### src/rtl/cam_pkg.sv
// Shared types and helpers for the camera frame-grab sequencer.
package cam_pkg;

  typedef enum logic [2:0] {
    S_IDLE,
    S_ARM,
    S_WAIT_FV,
    S_CAPTURE,
    S_RD,
    S_LOAD,
    S_TXWAIT
  } cam_state_e;

  localparam logic [7:0] CMD_CAPTURE_DEF = 8'hAA;
  localparam logic [7:0] CMD_ABORT_DEF   = 8'h1B;

  function automatic logic [7:0] pix_byte(
    input logic [9:0] pix
  );
    return pix[9:2];
  endfunction

endpackage

### src/rtl/cam_line_counter.sv
// Column/row tracking and write gating for one captured frame.
module cam_line_counter
  import cam_pkg::*;
#(
  parameter int IMG_W = 2,
  parameter int IMG_H = 3,
  localparam int CW = $clog2(IMG_W + 1),
  localparam int RW = $clog2(IMG_H + 1)
) (
  input  logic          clk_i,
  input  logic          rst_ni,
  input  logic          clr_i,
  input  logic          en_i,
  input  logic          fv_i,
  input  logic          lv_i,
  output logic [CW-1:0] col_o,
  output logic [RW-1:0] row_o,
  output logic          we_o,
  output logic          lv_fall_o,
  output logic          fv_fall_o
);

  localparam logic [CW-1:0] COL_MAX = CW'(IMG_W);
  localparam logic [RW-1:0] ROW_MAX = RW'(IMG_H);

  logic          lv_q, fv_q;
  logic [CW-1:0] col_q, col_d;
  logic [RW-1:0] row_q, row_d;
  logic          row_adv;

  assign lv_fall_o = lv_q & ~lv_i;
  assign fv_fall_o = fv_q & ~fv_i;

  assign we_o = en_i & fv_i & lv_i
              & (col_q < COL_MAX)
              & (row_q < ROW_MAX);

  // Only lines that stored something advance the row.
  assign row_adv = en_i & lv_fall_o
                 & (col_q != '0)
                 & (row_q < ROW_MAX);

  assign col_o = col_q;
  assign row_o = row_q;

  always_comb begin
    col_d = col_q;
    row_d = row_q;
    unique case (1'b1)
      clr_i: begin
        col_d = '0;
        row_d = '0;
      end
      we_o: col_d = col_q + 1'b1;
      row_adv: begin
        col_d = '0;
        row_d = row_q + 1'b1;
      end
      default: ;
    endcase
  end

  // Edge flops reset high so a mid-frame reset release is not an edge.
  always_ff @(posedge clk_i or negedge rst_ni) begin
    if (!rst_ni) begin
      lv_q  <= 1'b1;
      fv_q  <= 1'b1;
      col_q <= '0;
      row_q <= '0;
    end else begin
      lv_q  <= lv_i;
      fv_q  <= fv_i;
      col_q <= col_d;
      row_q <= row_d;
    end
  end

endmodule

### src/rtl/capture_sequencer.sv
// Frame-grab controller: arm on command, capture one frame into the
// pixel buffer, then stream it out over the UART transmitter.
module capture_sequencer
  import cam_pkg::*;
#(
  parameter int          IMG_W       = 2,
  parameter int          IMG_H       = 3,
  parameter logic [7:0]  CMD_CAPTURE = CMD_CAPTURE_DEF,
  parameter logic [7:0]  CMD_ABORT   = CMD_ABORT_DEF,
  localparam int NPIX = IMG_W * IMG_H,
  localparam int AW   = (NPIX > 1) ? $clog2(NPIX) : 1
) (
  input  logic          CLK,
  input  logic          RST,
  input  logic [7:0]    CMD_DATA,
  input  logic          CMD_VALID,
  input  logic          CAM_FRAME_VALID,
  input  logic          CAM_LINE_VALID,
  input  logic [9:0]    CAM_DATA,
  output logic          BUF_WE,
  output logic [AW-1:0] BUF_ADDR,
  output logic [7:0]    BUF_WDATA,
  input  logic [7:0]    BUF_RDATA,
  output logic [7:0]    TX_DATA,
  output logic          TX_START,
  input  logic          TX_BUSY,
  output logic          BUSY,
  output logic          FRAME_DONE,
  output logic          ERR
);

  localparam int CW = $clog2(IMG_W + 1);
  localparam int RW = $clog2(IMG_H + 1);
  localparam int NW = $clog2(NPIX + 1);
  localparam logic [NW-1:0] N_ALL  = NW'(NPIX);
  localparam logic [NW-1:0] N_LAST = NW'(NPIX - 1);

  cam_state_e    state_q, state_d;
  logic [NW-1:0] addr_q, addr_d;
  logic [7:0]    txd_q, txd_d;
  logic          start_q, start_d;
  logic          first_q, first_d;
  logic          done_q, done_d;
  logic          err_q, err_d;

  logic          we, lv_fall, fv_fall;
  logic [CW-1:0] col;
  logic [RW-1:0] row;
  logic          cmd_cap, cmd_abort;
  logic          unused_ok;

  cam_line_counter #(
    .IMG_W (IMG_W),
    .IMG_H (IMG_H)
  ) u_lines (
    .clk_i     (CLK),
    .rst_ni    (RST),
    .clr_i     (state_q == S_WAIT_FV),
    .en_i      (state_q == S_CAPTURE),
    .fv_i      (CAM_FRAME_VALID),
    .lv_i      (CAM_LINE_VALID),
    .col_o     (col),
    .row_o     (row),
    .we_o      (we),
    .lv_fall_o (lv_fall),
    .fv_fall_o (fv_fall)
  );

  assign unused_ok = ^{col, row, lv_fall, CAM_DATA[1:0]};

  assign cmd_cap   = CMD_VALID & (CMD_DATA == CMD_CAPTURE);
  assign cmd_abort = CMD_VALID & (CMD_DATA == CMD_ABORT);

  assign BUF_WE     = we;
  assign BUF_ADDR   = addr_q[AW-1:0];
  assign BUF_WDATA  = pix_byte(CAM_DATA);
  assign TX_DATA    = txd_q;
  assign TX_START   = start_q;
  assign BUSY       = (state_q != S_IDLE);
  assign FRAME_DONE = done_q;
  assign ERR        = err_q;

  always_comb begin
    state_d = state_q;
    addr_d  = addr_q;
    txd_d   = txd_q;
    start_d = 1'b0;
    first_d = 1'b0;
    done_d  = 1'b0;
    err_d   = 1'b0;
    if (cmd_abort && state_q != S_IDLE) begin
      state_d = S_IDLE;
    end else begin
      unique case (state_q)
        S_IDLE:
          if (cmd_cap) state_d = S_ARM;
        S_ARM:
          if (!CAM_FRAME_VALID) state_d = S_WAIT_FV;
        S_WAIT_FV: begin
          addr_d = '0;
          if (CAM_FRAME_VALID) state_d = S_CAPTURE;
        end
        S_CAPTURE: begin
          if (we) addr_d = addr_q + 1'b1;
          if (fv_fall) begin
            if (addr_q == N_ALL) begin
              addr_d  = '0;
              state_d = S_RD;
            end else begin
              err_d   = 1'b1;
              state_d = S_IDLE;
            end
          end
        end
        S_RD:
          state_d = S_LOAD;
        S_LOAD:
          if (!TX_BUSY) begin
            txd_d   = BUF_RDATA;
            start_d = 1'b1;
            first_d = 1'b1;
            state_d = S_TXWAIT;
          end
        // First cycle is skipped: busy only rises after the start is taken.
        S_TXWAIT:
          if (!first_q && !TX_BUSY) begin
            if (addr_q == N_LAST) begin
              done_d  = 1'b1;
              state_d = S_IDLE;
            end else begin
              addr_d  = addr_q + 1'b1;
              state_d = S_RD;
            end
          end
        default:
          state_d = S_IDLE;
      endcase
    end
  end

  always_ff @(posedge CLK or negedge RST) begin
    if (!RST) begin
      state_q <= S_IDLE;
      addr_q  <= '0;
      txd_q   <= '0;
      start_q <= 1'b0;
      first_q <= 1'b0;
      done_q  <= 1'b0;
      err_q   <= 1'b0;
    end else begin
      state_q <= state_d;
      addr_q  <= addr_d;
      txd_q   <= txd_d;
      start_q <= start_d;
      first_q <= first_d;
      done_q  <= done_d;
      err_q   <= err_d;
    end
  end

endmodule

### config.mk
export PLATFORM = asap7
export DESIGN_NAME = capture_sequencer
export DESIGN_NICKNAME = d
export VERILOG_FILES = /design/src/rtl/cam_pkg.sv /design/src/rtl/cam_line_counter.sv /design/src/rtl/capture_sequencer.sv
export SDC_FILE = /design/constraint.sdc
export NUM_CORES = 1
export LEC_CHECK = 0
export BUFFER_PORTS_ARGS = -buffer_cell BUFx2_ASAP7_75t_R
export CORE_ASPECT_RATIO = 0.75
export CORE_MARGIN = 1.2
export CORE_UTILIZATION = 45
export CORNER = WC
export CTS_CLUSTER_SIZE = 30
export DETAILED_ROUTE_END_ITERATION = 10
export GPL_TIMING_DRIVEN = 0
export HOLD_SLACK_MARGIN = 3.0
export PLACE_DENSITY_LB_ADDON = 0.12
export SYNTH_ARGS = -nofsm -noshare
export SYNTH_HDL_FRONTEND = slang
export SYNTH_SLANG_ARGS = --single-unit
### constraint.sdc
# times in ps, capacitances in fF
create_clock -name CLK -period 540 [get_ports CLK]
set_clock_uncertainty 10 [all_clocks]
set_input_delay 108 -clock CLK [delete_from_list [all_inputs] [get_ports CLK]]
set_output_delay 108 -clock CLK [all_outputs]
set_load 5 [all_outputs]
## Yosys cells after proc, flatten, opt, wreduce, memory -nomap -nowiden

Index checks and enable logic that the tools add are counted.

- Bits in read-only memories: 0
- Bits in latches: 0
- Memories: 0
- Flip-flop bits (word level): 23
- Output and inout port bits: 24
- Memory bits (writable): 0
- Input bits: 32

- Equality and inequality tests: 18
- Order comparisons: 2
- Add/subtract/negate cells: 3
- Div/mod/pow operators: 0
- Shifts and indexed selects: 0
- Multiplexer cells: 29
- Bitwise operators: 15
- Reduce and logical (&&, ||, !) cells: 14
- $mul: 0

Operator list:

| cell | number |
|---|---|
| 2-to-1 mux 3 bit | 14 |
| case mux 3 bit (7 select lines) | 1 |
| inequality test 3 bit (second input constant) | 6 |
| equality test 3 bit (second input constant) | 5 |
| bitwise AND 1 bit | 11 |
| 2-to-1 mux 1 bit | 11 |
| case mux 3 bit (3 select lines) | 1 |
| equality test 8 x 5 -> 1 bit (second input constant) | 1 |
| equality test 8 bit (second input constant) | 1 |
| case mux 2 bit (2 select lines) | 2 |
| equality test 3 x 2 -> 1 bit (second input constant) | 2 |
| AND reduction 6 bit | 1 |
| nonzero test 2 bit | 3 |
| nonzero test 3 bit | 2 |
| adder 2 x 1 -> 2 bit (second input constant) | 2 |
| < comparator 2 bit (second input constant) | 2 |
| inequality test 2 bit (second input constant) | 2 |
| NOT 1 bit | 4 |
| AND reduction 4 bit | 1 |
| adder 3 x 1 -> 3 bit (second input constant) | 1 |
| equality test 3 x 1 -> 1 bit (second input constant) | 1 |
| logical NOT 3 bit | 1 |
| AND reduction 3 bit | 1 |
| logical AND 1 bit | 2 |
| other kinds (2) | 3 |

## Depth between registers and ports, before layout

- Depth after elaboration: 9
- Depth in mapped cells: 8

## Hierarchy

A second synthesis with hierarchy kept.

- Cells, all modules: 157
- Area, all modules: 20.383 um^2

Modules (own cells, without submodules):

| module | times used | area each (um^2) | sequential area each (um^2) | cells each |
|---|---|---|---|---|
| capture_sequencer | 1 | 15.746 | 6.444 | 125 |
| cam_line_counter | 1 | 4.636 | 2.274 | 32 |

## Least setup slack after synthesis

No wires, ideal clock.

- Path type: register to register
- Start: register addr_q[1], in the netlist BUF_ADDR[1]
- End: register addr_q[1], in the netlist BUF_ADDR[1]
- Data arrival time: 366.5 ps
- Setup time: 36.6 ps
- Cell stages (with the launch flop): 6
- Required time: 493.4 ps
- Path slack: 126.9 ps
- Path buffers: 0
- Path through: DFFASRHQNx1 INVx1 OR3x1 AO22x1 AND5x1 AO221x1

- Longest elaborated chain between the ends: 5
- Elaborated cells on any way between the ends: 11
- Those cells by class: add/sub: 1; eq/ne: 3; mux: 6; reduce/logical: 1

Ends and longest elaborated chain:

| element | line | RTL |
|---|---|---|
| start, declared | capture_sequencer.sv:39 | `logic [NW-1:0] addr_q, addr_d;` |
| start signal, assigned | capture_sequencer.sv:152 | `addr_q <= addr_d;` |
| adder 3 x 1 -> 3 bit | capture_sequencer.sv:104, capture_sequencer.sv:131 |  |
| 2-to-1 mux 3 bit | capture_sequencer.sv:104 | `if (we) addr_d = addr_q + 1'b1;` |
| 2-to-1 mux 3 bit | capture_sequencer.sv:106 | `if (addr_q == N_ALL) begin` |
| 2-to-1 mux 3 bit | capture_sequencer.sv:105 | `if (fv_fall) begin` |
| case mux 3 bit (3 select lines) | capture_sequencer.sv:94 | `unique case (state_q)` |

Several ways; a longest one is shown, not always the timed one. The select of a mux whose other input is x is not followed.
A chain may end at the register's enable or synchronous reset.

## Worst setup path after layout

- Start: register u_lines.row_q[0], in the netlist u_lines.row_o[0]
- End: output port BUF_WE

- Longest elaborated chain between the ends: 2

Ends and longest elaborated chain:

| element | line | RTL |
|---|---|---|
| start, declared | cam_line_counter.sv:28 | `logic [RW-1:0] row_q, row_d;` |
| start signal, assigned | cam_line_counter.sv:74 | `row_q <= row_d;` |
| < comparator 2 bit | cam_line_counter.sv:36 | `& (row_q < ROW_MAX);` |
| bitwise AND 1 bit | cam_line_counter.sv:36 |  |
| end, declared | capture_sequencer.sv:20 | `output logic BUF_WE,` |

No other way between the ends.

==> impl_metrics.env <==
export IMPL_status="finished, final reports clean"
export IMPL_fillers=248
export IMPL_post_cts_resized=0
export IMPL_fin_tns_setup_ps=0
export IMPL_n_antenna_cell=0
export IMPL_grt_start_max_net_pins=24
export IMPL_drive_gt1_share_pct=41.67
export IMPL_r2r_start="state_q[0]$_DFFE_PN0P_"
export IMPL_startpoint_type="flip-flop"
export IMPL_yosys_area_top_type="DFFASRHQNx1"
export IMPL_hold_depth=1
export IMPL_core_um2=44.09
export IMPL_nets=261
export IMPL_grt_pass1_wl_um=670
export IMPL_area_growth_pct=27.74
export IMPL_ios=56
export IMPL_cts_tree="built"
export IMPL_netlist_area_um2=20.76
export IMPL_synth_warnings=1
export IMPL_die_w_um=10.24
export IMPL_dp_hpwl_um=342.1
export IMPL_clkLatencyLatePin_ps=72
export IMPL_grt_usage_pct=6.165
export IMPL_hold_violations=0
export IMPL_routedWlPerCell_um=1.511
export IMPL_fin_crit_sh_pct=94.89
export IMPL_num_rows=21
export IMPL_synth_seq_cells=23
export IMPL_gp_congestion=0.5598
export IMPL_leakagePower_nw=265.4
export IMPL_rsz0062_at_grt="no"
export IMPL_slew_violations=0
export IMPL_period_minus_slack_ps=512.4
export IMPL_holdBufCountCts=0
export IMPL_maxSlewHeadroom_pct=51.28
export IMPL_drc=0
export IMPL_crit_arrival_ps=394
export IMPL_wl_m2_um=147
export IMPL_cap_viol_max_count=0
export IMPL_setup_violations_final=0
export IMPL_yosysSeqAreaShare_pct=41.99
export IMPL_start_util_pct=47.09
export IMPL_crit_type="reg -> out"
export IMPL_synthFlopType="DFFASRHQNx1"
export IMPL_clk_pin_slew_worst_paths_ps=54
export IMPL_async_flop_share_pct=100.0
export IMPL_gr_total_overflow=0
export IMPL_routed_via_density=6.074
export IMPL_synth_top_cell_area_share_pct=41.99
export IMPL_irDropWorstVdd_uv=2601
export IMPL_dr_pass1_iters=4
export IMPL_fmaxAchievable_mhz=1952
export IMPL_cts_sinks=23
export IMPL_vias=1640
export IMPL_worstPathRequired_ps=422
export IMPL_die_height_um=8.282
export IMPL_rr_endpoint="TX_DATA[2]$_DFFE_PN0P_"
export IMPL_synthCells=157
export IMPL_cts_buffer_depth=2
export IMPL_r2r_setup_slack_ps=107
export IMPL_die_area_um2=84.83
export IMPL_tightest_slew_ps=155.9
export IMPL_h_tree_depth=1
export IMPL_synthTopCellsByArea="DFFASRHQNx1, AO21x1, INVx1"
export IMPL_numCtsBuffers=3
export IMPL_cts_setup_buffers=0
export IMPL_wl_um=408
export IMPL_cts_root_buffer="BUFx2"
export IMPL_cellPowerDensity_nw_per_um2=6993
export IMPL_final_common_cell="BUFx2"
export IMPL_ys_types=34
export IMPL_finalCoreUtilization_pct=60.15
export IMPL_cp_end_kind="output port"
export IMPL_grt_pass1_vias=1624
export IMPL_m3_length_um=178
export IMPL_portBuffers=45
export IMPL_reg2reg_depth=6
export IMPL_final_antenna_net_count=0
export IMPL_hp_start="CAM_LINE_VALID"
export IMPL_drtIter0Drc=52
export IMPL_hp_class="in -> reg"
export IMPL_min_to="u_lines.lv_q$_DFF_PN1_"
export IMPL_syn_area_per_cell_um2=0.1322
export IMPL_wl_m4_um=55
export IMPL_cp_max_fo=5
export IMPL_most_common_layout_cells="BUFx2, INVx1, DFFASRHQNx1, TIEHIx1, AO21x1"
## state kept, by name, summed over array words and instances, names as in the netlist
| signal | flops |
|---|---|
| BUF_ADDR | 3 |
| ERR | 1 |
| FRAME_DONE | 1 |
| TX_DATA | 8 |
| first_q | 1 |
| state_q | 3 |
| u_lines.col_o | 2 |
| u_lines.fv_q | 1 |
| u_lines.lv_q | 1 |
| u_lines.row_o | 2 |
## power breakdown
group	leakage, nW	total [mW]	internal (mW)	switching [mW]
Sequential	50.0	0.0593	0.0518	0.00750
Combinational	212	0.109	0.0508	0.0581
Clock	3.77	0.0170	0.00588	0.0111
## per-stage QoR
stage                     setup WS, ps  area, µm²  power (mW)  cells  hold slack, ps
after CTS                        24.75      26.52      0.1866    270           20.99
after detailed placement         102.9      26.23      0.1701    266           95.52
after global routing             7.510      26.52      0.1940    270           15.28
after global placement           105.6      26.23      0.1683    266           93.58
after floorplan                  126.9      21.72      0.1491    179           55.16
final                            27.59      26.52      0.1855    270           22.26
## layout make-up
type / instances / area, µm² / share of cell area, %
buffer: 17 / 1.662 / 6.267
tap: 42 / 1.225 / 4.618
clock buffer: 4 / 0.2916 / 1.100
sequential: 23 / 8.719 / 32.88
inverter: 30 / 1.429 / 5.388
tie: 23 / 1.006 / 3.793
multi-input combinational: 86 / 8.908 / 33.59
timing repair buffer: 45 / 3.281 / 12.37
## how the worst max path moves through the flow
stage,start,to,cells past startpoint
floorplan,BUF_ADDR[1]$_DFFE_PN0P_,BUF_ADDR[1]$_DFFE_PN0P_,5
global placement,TX_BUSY,state_q[2]$_DFFE_PN0P_,8
detailed placement,TX_BUSY,state_q[2]$_DFFE_PN0P_,8
CTS,u_lines.row_o[0]$_DFFE_PN0P_,BUF_WE,4
global route,u_lines.row_o[0]$_DFFE_PN0P_,BUF_WE,4
finish,u_lines.row_o[0]$_DFFE_PN0P_,BUF_WE,4
## metal layers
layer | global-route usage, % | part of all wire, % | up-vias
M7 | 0 | 0 | -
M6 | 0 | 0 | 0
M5 | 2.689 | 6.4 | 0
M4 | 3.140 | 13 | 34
M3 | 11.82 | 44 | 127
M2 | 12.68 | 36 | 844
M1 | - | - | 635
## critical path, stage by stage, from the launching register on
cell and delay [ps]:
DFFASRHQNx1 122, OR2x2 47, AND4x1 64, AND2x2 46, BUFx2 45
## cells by family after synthesis
logic type             synth area share (%)
other                                0.2107
AND/OR/NAND/NOR                       27.74
flip-flops                            41.99
AO/OA/AOI/OAI                         15.17
buffers and inverters                 14.89
## synthesized netlist by cell type (all sizes together), types with 2 or more instances
library cell and instances:
INV 30, AO22 2, DFFASRHQN 23, OR2 2
AND4 7, AO21 16, OR3 8, BUF 17
OR4 4, NAND3 3, AND5 4, OA211 3
NOR2 7, OA21 3, AO32 2, NAND2 7
AND2 12
Power figures use the tool's default switching activity.
